--- src/rtl/hh_spike_detector.sv ---
// Action-potential detector for the HH core's membrane voltage: hysteretic onset
// detection, refractory lockout, spike pulse and a small FWFT event FIFO.
//
// state   | meaning
// --------+-------------------------------------------------------------
// ARMED   | waiting for v_in >= TH_HI (onset)
// ABOVE   | spike in progress, tracking peak until v_in < TH_HI
// REFRACT | lockout: re-arm once REFRAC samples elapsed and v_in <= TH_LO
module hh_spike_detector #(
    parameter logic signed [13:0] TH_HI  = 14'sd0,
    parameter logic signed [13:0] TH_LO  = -14'sd1600,
    parameter int                 REFRAC = 64,
    parameter int                 DEPTH  = 4
) (
    input  logic        clk,
    input  logic        rst_n,
    input  logic [13:0] v_in,
    input  logic        v_valid,
    input  logic        clr,
    output logic        spike,
    output logic        ev_valid,
    input  logic        ev_ready,
    output logic [13:0] ev_peak,
    output logic [15:0] ev_isi,
    output logic [7:0]  spike_count,
    output logic        overflow
);
    localparam int RW = $clog2(REFRAC + 1);
    localparam int AW = $clog2(DEPTH);
    localparam logic [RW-1:0] REF_LOAD = RW'(REFRAC - 1);
    localparam logic [RW-1:0] REF_ZERO = '0;
    localparam logic [AW:0]   CNT_FULL = (AW + 1)'(DEPTH);
    localparam logic [AW:0]   CNT_ONE  = (AW + 1)'(1);
    localparam logic [AW-1:0] PTR_ONE  = AW'(1);

    typedef enum logic [1:0] {ARMED, ABOVE, REFRACT} state_t;

    state_t             state, state_nxt;
    logic signed [13:0] v_s;
    logic signed [13:0] peak;
    logic [15:0]        isi_cnt, isi_lat;
    // Down-counter: loaded on ABOVE exit, terminal count 0 means REFRAC samples done.
    logic [RW-1:0]      ref_tmr;
    logic               onset, exit_above;

    logic [13:0]        peak_mem [DEPTH];
    logic [15:0]        isi_mem  [DEPTH];
    logic [AW-1:0]      wr_ptr, rd_ptr;
    logic [AW:0]        count;
    logic               pop, accept, drop;

    assign v_s = v_in;

    always_ff @(posedge clk) begin
        if (!rst_n) state <= ARMED;
        else        state <= state_nxt;
    end

    always_comb begin
        state_nxt  = state;
        onset      = 1'b0;
        exit_above = 1'b0;
        if (v_valid) begin
            case (state)
                ARMED: if (v_s >= TH_HI) begin
                    onset     = 1'b1;
                    state_nxt = ABOVE;
                end
                ABOVE: if (v_s < TH_HI) begin
                    exit_above = 1'b1;
                    state_nxt  = REFRACT;
                end
                REFRACT: if (ref_tmr == REF_ZERO && v_s <= TH_LO) state_nxt = ARMED;
                default: state_nxt = ARMED;
            endcase
        end
    end

    assign ev_valid = (count != '0);
    assign pop      = ev_valid & ev_ready;
    assign accept   = exit_above & ((count != CNT_FULL) | pop);
    assign drop     = exit_above & ~accept;
    assign ev_peak  = peak_mem[rd_ptr];
    assign ev_isi   = isi_mem[rd_ptr];

    always_ff @(posedge clk) begin
        if (!rst_n) begin
            spike       <= 1'b0;
            peak        <= '0;
            isi_cnt     <= 16'hFFFF;
            isi_lat     <= '0;
            ref_tmr     <= '0;
            spike_count <= '0;
            overflow    <= 1'b0;
        end else begin
            spike <= onset;
            if (onset) begin
                peak    <= v_s;
                isi_lat <= isi_cnt;
                isi_cnt <= 16'd1;
            end else begin
                if (v_valid && isi_cnt != 16'hFFFF) isi_cnt <= isi_cnt + 16'd1;
                if (v_valid && state == ABOVE && !exit_above && v_s > peak) peak <= v_s;
            end
            if (exit_above)
                ref_tmr <= REF_LOAD;
            else if (v_valid && state == REFRACT && ref_tmr != REF_ZERO)
                ref_tmr <= ref_tmr - 1'b1;
            if (clr)        spike_count <= onset ? 8'd1 : 8'd0;
            else if (onset) spike_count <= spike_count + 8'd1;
            if (clr)       overflow <= drop;
            else if (drop) overflow <= 1'b1;
        end
    end

    always_ff @(posedge clk) begin
        if (!rst_n) begin
            wr_ptr <= '0;
            rd_ptr <= '0;
            count  <= '0;
            for (int i = 0; i < DEPTH; i++) begin
                peak_mem[i] <= '0;
                isi_mem[i]  <= '0;
            end
        end else begin
            if (accept) begin
                peak_mem[wr_ptr] <= peak;
                isi_mem[wr_ptr]  <= isi_lat;
                wr_ptr           <= wr_ptr + PTR_ONE;
            end
            if (pop) rd_ptr <= rd_ptr + PTR_ONE;
            case ({accept, pop})
                2'b10:   count <= count + CNT_ONE;
                2'b01:   count <= count - CNT_ONE;
                default: count <= count;
            endcase
        end
    end
endmodule

--- config.mk ---
export PLATFORM = asap7
export DESIGN_NAME = hh_spike_detector
export DESIGN_NICKNAME = d
export VERILOG_FILES = /design/src/rtl/hh_spike_detector.sv
export SDC_FILE = /design/constraint.sdc
export NUM_CORES = 1
export LEC_CHECK = 0
export ABC_AREA = 0
export CORE_MARGIN = 1
export CORE_UTILIZATION = 63
export CORNER = TC
export CTS_CLUSTER_SIZE = 28
export DETAILED_ROUTE_END_ITERATION = 8
export DONT_BUFFER_PORTS = 1
export GPL_TIMING_DRIVEN = 0
export HOLD_SLACK_MARGIN = 3.0
export PLACE_DENSITY = 0.81
export SLEW_MARGIN = 20
export SYNTH_ARGS = -nofsm -noshare
export SYNTH_HDL_FRONTEND = slang
export SYNTH_SLANG_ARGS = --single-unit
--- constraint.sdc ---
# times in ps, capacitances in fF
create_clock -name clk -period 449 [get_ports clk]
set_clock_uncertainty 5 [all_clocks]
set_input_delay 22.45 -clock clk [delete_from_list [all_inputs] [get_ports clk]]
set_output_delay 22.45 -clock clk [all_outputs]
set_load 5 [all_outputs]
==> flow_metrics.py, run 1 <==
metrics = {
    "run_status": {
        "status": "finished, final reports clean",
    },
    "clock_network": {
        "cts_resized": 0,
        "ctsHoldBuffers": 67,
        "clockRootBuffer": "BUFx4",
        "path_clk_slew_ps": 20,
        "post-cts-setup-buffers": 0,
        "clockBufferDepth": 2,
        "cts_buffers": 17,
        "clock_sinks": 194,
        "cts_tree": "built",
        "htree_levels": 4,
        "clock_latency_ps": 86,
    },
    "pwr": {
        "leakage_uw": 0.137,
        "power_switching_uw": 292,
        "p_total_uw": 1140,
        "powerDensity_nw_per_um2": 7720,
        "seq_power_share_pct": 48.2,
        "comb_power_share_pct": 12.7,
        "swShare_pct": 25.5,
        "internal_power_uw": 851,
        "vdd.ir_drop.worst_mv": 2.83,
        "p_clk_share_pct": 39.1,
    },
    "timing": {
        "drv_slew": 0,
        "finalCriticalPeriod_ps": 369,
        "slew-limit-headroom_pct": 75.8,
        "finalCritPeriodShare_pct": 82.2,
        "holdWs_ps": 6.70,
        "fmax_mhz": 2710,
        "rsz0062_at_grt": "false",
        "tightest_slew_ps": 77.5,
        "setup_viol": 0,
        "setup_tns_ps": 0,
        "final_hold_viol_count": 0,
    },
    "route": {
        "dr.pass1.iters": 4,
        "avgRoutedWirePerCell_um": 2.26,
        "drc": 0,
        "drt_iter0_drc": 173,
        "ant_nets": 0,
        "vias": 9355,
        "via_per_inst": 7.85,
        "wl_um": 2700,
    },
    "global_route": {
        "grt_first_pass_wirelength_um": 4230,
        "grt_pass1_vias": 8296,
        "gr-total-overflow": 0,
        "grt_usage_pct": 11.9,
        "grt_max_degree": 18,
    },
    "place": {
        "place_congestion": 0.575,
        "io_buffers": 0,
        "place_area_sq_um": 136,
        "hpwl_um": 1890,
        "dp_cells": 1093,
    },
    "synth": {
        "yosys.area.top_type_share_pct": 42.5,
        "synth.most_common_cell": "DFFHQNx1",
        "syn_area_sq_um": 133,
        "synthTopCellsByArea": "DFFHQNx1 (42%), OAI22x1 (7.3%), AO21x1 (6.8%), OA211x2 (5.6%), BUFx2 (4.5%)",
        "synth_cell_types": 35,
        "async_flop_share_pct": 0,
        "yosysSeqAreaShare_pct": 42.5,
        "synth_fp_nets": 1006,
        "synth.avg_cell_area_sq_um": 0.135,
        "ys_ff_latch": 194,
        "yosys-top-cells-count": "DFFHQNx1 (194), INVx1 (114), AO21x1 (103)",
        "synthFlopType": "DFFHQNx1",
        "yosysTopAreaCell": "DFFHQNx1",
        "yosys_warnings": 1,
        "synthCells": 987,
    },
    "setup_path": {
        "criticalPathCategory": "register to register",
        "path_buf_inv": 3,
        "arrival_ps": 435,
        "worstRegToRegCells": 9,
        "critPathMaxFanout": 10,
        "critPathSlowestCell": "DFFHQNx1",
        "worstReg2RegEnd": "peak[4]",
        "startpoint_type": "register",
        "required_ps": 515,
        "critPathCaptureType": "register",
        "r2r_start": "peak[9]",
        "worstPathCellList": "BUFx2 > XOR2x1 > AND5x2 > AND5x2 > AO211x2 > BUFx6f > AO211x2 > OA211x2 > BUFx2",
        "slowest_delay_ps": 51,
        "crit_family": "compound AO/OA/AOI/OAI gates",
        "r2r_slack_ps": 80,
    },
    "floorplan": {
        "initial_core_util_pct": 64.3,
        "rows": 53,
        "io_pins": 60,
        "die_area_sq_um": 274,
        "fp.dieW_um": 16.5,
        "design.core.area_sq_um": 207,
        "die_h_um": 16.5,
    },
    "layout": {
        "diodes": 0,
        "num-fill-cells": 986,
        "instances_no_fill": 1192,
        "nets": 1092,
        "areaGrowthSynthToFinish_pct": 11.1,
        "fin_area_sq_um": 148,
        "drive_above_1_share_pct": 31.1,
    },
    "worst_hold_path": {
        "hold_depth": 5,
        "worstHoldStart": "ev_ready",
        "worstHoldEndpoint": "rd_ptr[0]",
        "hold_path_class": "input pin to register",
    },
    "flow_run": {
        "drv_cap": 0,
    },
}
[state kept, by name (all words and copies together), names as in the netlist, 3 cells and up, named ones only]
| register | count |
|---|---|
| spike_count | 8 |
| ref_tmr | 7 |
| count | 3 |
| peak_mem | 56 |
| isi_cnt | 16 |
| isi_lat | 16 |
| peak | 14 |
| isi_mem | 64 |
[power by group through the flow]
stage                     Clock [uW]  Sequential (uW)  Combinational (uW)
after floorplan                    0              567                 119
after global placement             0              569                 130
after detailed placement           0              569                 132
after CTS                        447              551                 144
after global routing             461              551                 151
final                            447              550                 145
[routing by layer]
metal  track usage, %  vias up  routed length, um
M2               29.2     5074               1040
M3               23.7      653               1290
M7                  0        -                  0
M5               2.17        0                 52
M6                  0        0                  0
M4               2.86       70                320
M1                  -     3558                  -
[logic make-up (layout without fill, tap and decap cells)]
family                   Yosys count  after routing  share of synthesized area (%)
adder cells (fa/ha/maj)            2              2                          0.197
XOR/XNOR                          31             31                           3.75
flip-flops                       194            194                           42.5
buffers and inverters            206            305                           9.07
AO/OA/AOI/OAI                    310            310                           27.6
AND/OR/NAND/NOR                  244            244                           16.9
[cells in the final DEF, fill, tap and decap left out, types with 13 or more instances in the layout]
cell type,netlist,layout
BUFx10,0,17
BUFx2,83,150
AO21x1,103,103
OR3x1,49,49
AND3x1,37,37
NAND2x1,62,62
INVx1,114,114
NOR2x1,38,38
AND2x2,14,14
OAI22x1,67,67
DFFHQNx1,194,194
AND4x1,13,13
OAI21x1,41,41
XNOR2x2,14,14
OA211x2,64,64
XOR2x2,15,15
AO211x2,14,14
[worst max-delay path by stage]
stage	endpoint	slack (ps)	start	depth (start not counted)
2_1_floorplan	isi_cnt[13]	114	isi_cnt[0]	7
3_3_place_gp	peak_mem[2][7]	102	count[1]	8
3_5_place_dp	peak_mem[2][6]	100	count[1]	8
4_1_cts	peak[0]	86	peak[9]	9
5_1_grt	ev_peak[3]	72	register	5
6_report	peak[4]	80	peak[9]	9
[worst reg2reg max path, stage delays in order, from the launching register on]
cell and delay [ps]:
DFFHQNx1 51, BUFx2 34, XOR2x1 28, AND5x2 45, AND5x2 45, AO211x2 44
BUFx6f 29, AO211x2 30, OA211x2 26, BUFx2 18
[area by class of cell]
type	count	area (sq um)	share of cell area (%)
multi-input cells	587	64.5	43.6
flip-flops and latches	194	56.6	38.2
plain buffers	92	7.10	4.80
clock buffers	22	5.00	3.38
inverters	114	4.99	3.37
repair buffers	67	4.88	3.30
well taps	106	3.09	2.09
clock inverters	10	1.75	1.18
[metrics by stage]
| step | utilization, % | worst slack, ps |
|---|---|---|
| after floorplan | - | 114 |
| after global routing | 71.4 | 71.9 |
| after CTS | 71.4 | 85.9 |
| after global placement | 65.8 | 102 |
| final | 71.4 | 80.1 |
| after detailed placement | 65.8 | 99.6 |
No activity file was read; power rests on OpenSTA's default activity.
==> inputs of run 2 (changes only) <==
--- a/config.mk
+++ b/config.mk
@@ -5,7 +5,7 @@
 export SDC_FILE = /design/constraint.sdc
 export NUM_CORES = 1
 export LEC_CHECK = 0
-export ABC_AREA = 0
+export ABC_AREA = 1
 export CORE_MARGIN = 1
 export CORE_UTILIZATION = 63
 export CORNER = TC
==> constraint.sdc (replaced) <==
# times in ps, capacitances in fF
create_clock -name clk -period 350 [get_ports clk]
set_clock_uncertainty 5 [all_clocks]
set_input_delay 17.5 -clock clk [delete_from_list [all_inputs] [get_ports clk]]
set_output_delay 17.5 -clock clk [all_outputs]
set_load 5 [all_outputs]
==> flow_metrics.py, run 2 <==
metrics = {
    "pwr": {
        "powerDensity_nw_per_um2": 11200,
        "internal_power_uw": 1210,
        "leakage_uw": 0.141,
        "seq_power_share_pct": 39.9,
        "p_clk_share_pct": 35.0,
        "power_switching_uw": 566,
        "vdd.ir_drop.worst_mv": 4.39,
        "comb_power_share_pct": 25.1,
        "swShare_pct": 31.8,
    },
    "clock_network": {
        "clockBufferDepth": 2,
        "clockRootBuffer": "BUFx4",
        "cts_tree": "built",
        "clock_sinks": 194,
        "path_clk_slew_ps": 18,
        "clock_latency_ps": 87,
        "htree_levels": 4,
        "cts_buffers": 17,
    },
    "floorplan": {
        "fp.dieW_um": 17.0,
        "io_pins": 60,
        "rows": 55,
        "die_area_sq_um": 289,
        "design.core.area_sq_um": 222,
        "die_h_um": 17.0,
        "initial_core_util_pct": 63.8,
    },
    "synth": {
        "yosys-top-cells-count": "DFFHQNx1 (194), INVx1 (179), AO21x1 (170)",
        "yosys_warnings": 1,
        "synthTopCellsByArea": "DFFHQNx1 (40%), AO21x1 (10%), AO22x1 (7.8%), NAND2x1 (6.4%), INVx1 (5.5%)",
        "synth_cell_types": 32,
        "yosys.area.top_type_share_pct": 39.9,
        "synth.avg_cell_area_sq_um": 0.126,
        "synthFlopType": "DFFHQNx1",
        "synthCells": 1128,
        "synth.most_common_cell": "DFFHQNx1",
        "synth_fp_nets": 1147,
        "yosysTopAreaCell": "DFFHQNx1",
        "syn_area_sq_um": 142,
        "ys_ff_latch": 194,
        "yosysSeqAreaShare_pct": 39.9,
        "async_flop_share_pct": 0,
    },
    "timing": {
        "setup_viol": 0,
        "rsz0062_at_grt": "false",
        "drv_slew": 0,
        "slew-limit-headroom_pct": 60.3,
        "finalCritPeriodShare_pct": 97.3,
        "fmax_mhz": 2940,
        "final_hold_viol_count": 0,
        "setup_tns_ps": 0,
        "tightest_slew_ps": 127,
        "holdWs_ps": 9.77,
        "finalCriticalPeriod_ps": 340,
    },
    "layout": {
        "fin_area_sq_um": 159,
        "largest_register_ffs": 64,
        "diodes": 0,
        "layout_commonest_cell": "DFFHQNx1",
        "regMostFlops": "isi_mem",
        "reg_top3": "isi_mem (64), peak_mem (56)",
        "areaGrowthSynthToFinish_pct": 12.5,
        "layout_common_cells": "DFFHQNx1 (194), INVx1 (179), AO21x1 (170)",
        "nets": 1254,
        "drive_above_1_share_pct": 25.8,
    },
    "global_route": {
        "grt_pass1_vias": 9138,
        "grt_usage_pct": 12.2,
        "gr-total-overflow": 0,
        "grt_first_pass_wirelength_um": 4490,
        "grt_max_degree": 19,
    },
    "worst_hold_path": {
        "worstHoldEndpoint": "state[0]",
        "hold_depth": 6,
        "hold_path_class": "input pin to register",
        "worstHoldStart": "v_in[13]",
    },
    "route": {
        "ant_nets": 0,
        "wl_m4_um": 285,
        "drt_iter0_drc": 137,
        "vias": 9867,
        "wl_m3_um": 1420,
        "avgRoutedWirePerCell_um": 2.09,
        "wl_um": 2840,
        "dr.pass1.iters": 3,
        "highest_layer": "M5",
        "wl_m2_um": 1080,
        "drc": 0,
        "via_per_inst": 7.27,
    },
    "setup_path": {
        "required_ps": 417,
        "critPathCaptureType": "register",
        "worstReg2RegEnd": "peak[3]",
        "criticalPathCategory": "register to register",
        "startpoint_type": "register",
        "critPathMaxFanout": 10,
        "worstRegToRegCells": 8,
        "r2r_slack_ps": 10,
        "arrival_ps": 408,
        "r2r_start": "state[0]",
    },
    "run_status": {
        "status": "finished, final reports clean",
    },
    "place": {
        "io_buffers": 0,
        "place_congestion": 0.588,
        "place_area_sq_um": 145,
        "hpwl_um": 1960,
    },
    "flow_run": {
        "drv_cap": 0,
    },
}
==> run 2: cell types whose count changed in the layout (fill, tap and decap cells not counted), sizes merged, moves of 30 or more <==
cell,before,now
AOI21,5,36
OA211,64,0
NAND2,62,104
AO21,103,170
INV,120,183
AO22,2,104
OR3,49,10
OAI22,67,0
AND2,14,44
NOR2,38,77
==> run 2: what timing repair did <==
item,4_1_cts,5_1_grt
resized for setup,0,10
hold endpoints to repair,85,0
hold buffers,88,0
setup endpoints to repair,0,16
setup buffers,0,0
==> run 2: area by class of cell <==
cell class              instances  area [sq um]
multi-input cells             689          72.7
repair buffers                 88          6.42
well taps                     110          3.21
plain buffers                  65          5.10
clock inverters                 8          2.03
clock buffers                  24          5.51
flip-flops and latches        194          56.6
inverters                     180          7.89
fillers                      1123          62.7
==> run 2: how the worst max path moves through the flow <==
stage	start	to	slack, ps	cells past startpoint
global placement	state[1]	isi_mem[1][13]	27	8
floorplan	isi_cnt[1]	isi_cnt[15]	49	8
detailed placement	state[1]	isi_mem[1][9]	24	8
finish	state[0]	peak[3]	10	8
global route	register	ev_peak[5]	0.1	6
CTS	register	ev_isi[2]	9	6
==> run 2: worst max-delay path: stages, from the launching register on <==
cell and delay [ps]:
DFFHQNx1 67, AND2x2 35, NAND3x2 18, INVx1 62
BUFx2 65, OAI21x1 15, BUFx2 22, AOI21x1 10
BUFx2 21
==> run 2: per-stage QoR <==
stage	worst slack [ps]	std cells	total power, uW	util [%]
2_1_floorplan	49.4	1128	1110	-
4_1_cts	9.04	1358	1770	71.6
6_report	9.54	1358	1780	71.8
3_5_place_dp	24.4	1238	1150	65.3
5_1_grt	0.124	1358	1820	71.8
3_3_place_gp	27.1	1238	1150	65.3
==> run 2: logic make-up after synthesis <==
family | synth area share, %
xor gates and xnor gates | 3.51
AOI/OAI and AO/OA | 28.3
and+or+nand+nor | 19.1
DFF | 39.9
buffers and inverters | 9.14
==> run 2: metal layers <==
metal / up-vias / track usage [%]
M3: 583 / 25.9
M4: 54 / 2.75
M2: 5324 / 28.5
M5: 0 / 2.25
M7: - / 0
M1: 3906 / -
M6: 0 / 0
==> run 2: power groups by stage <==
stage / logic (uW) / clock network [uW] / registers (uW)
floorplan: 373 / 0 / 732
finish: 447 / 622 / 709
global route: 466 / 640 / 710
detailed placement: 418 / 0 / 734
CTS: 439 / 622 / 710
global placement: 415 / 0 / 734
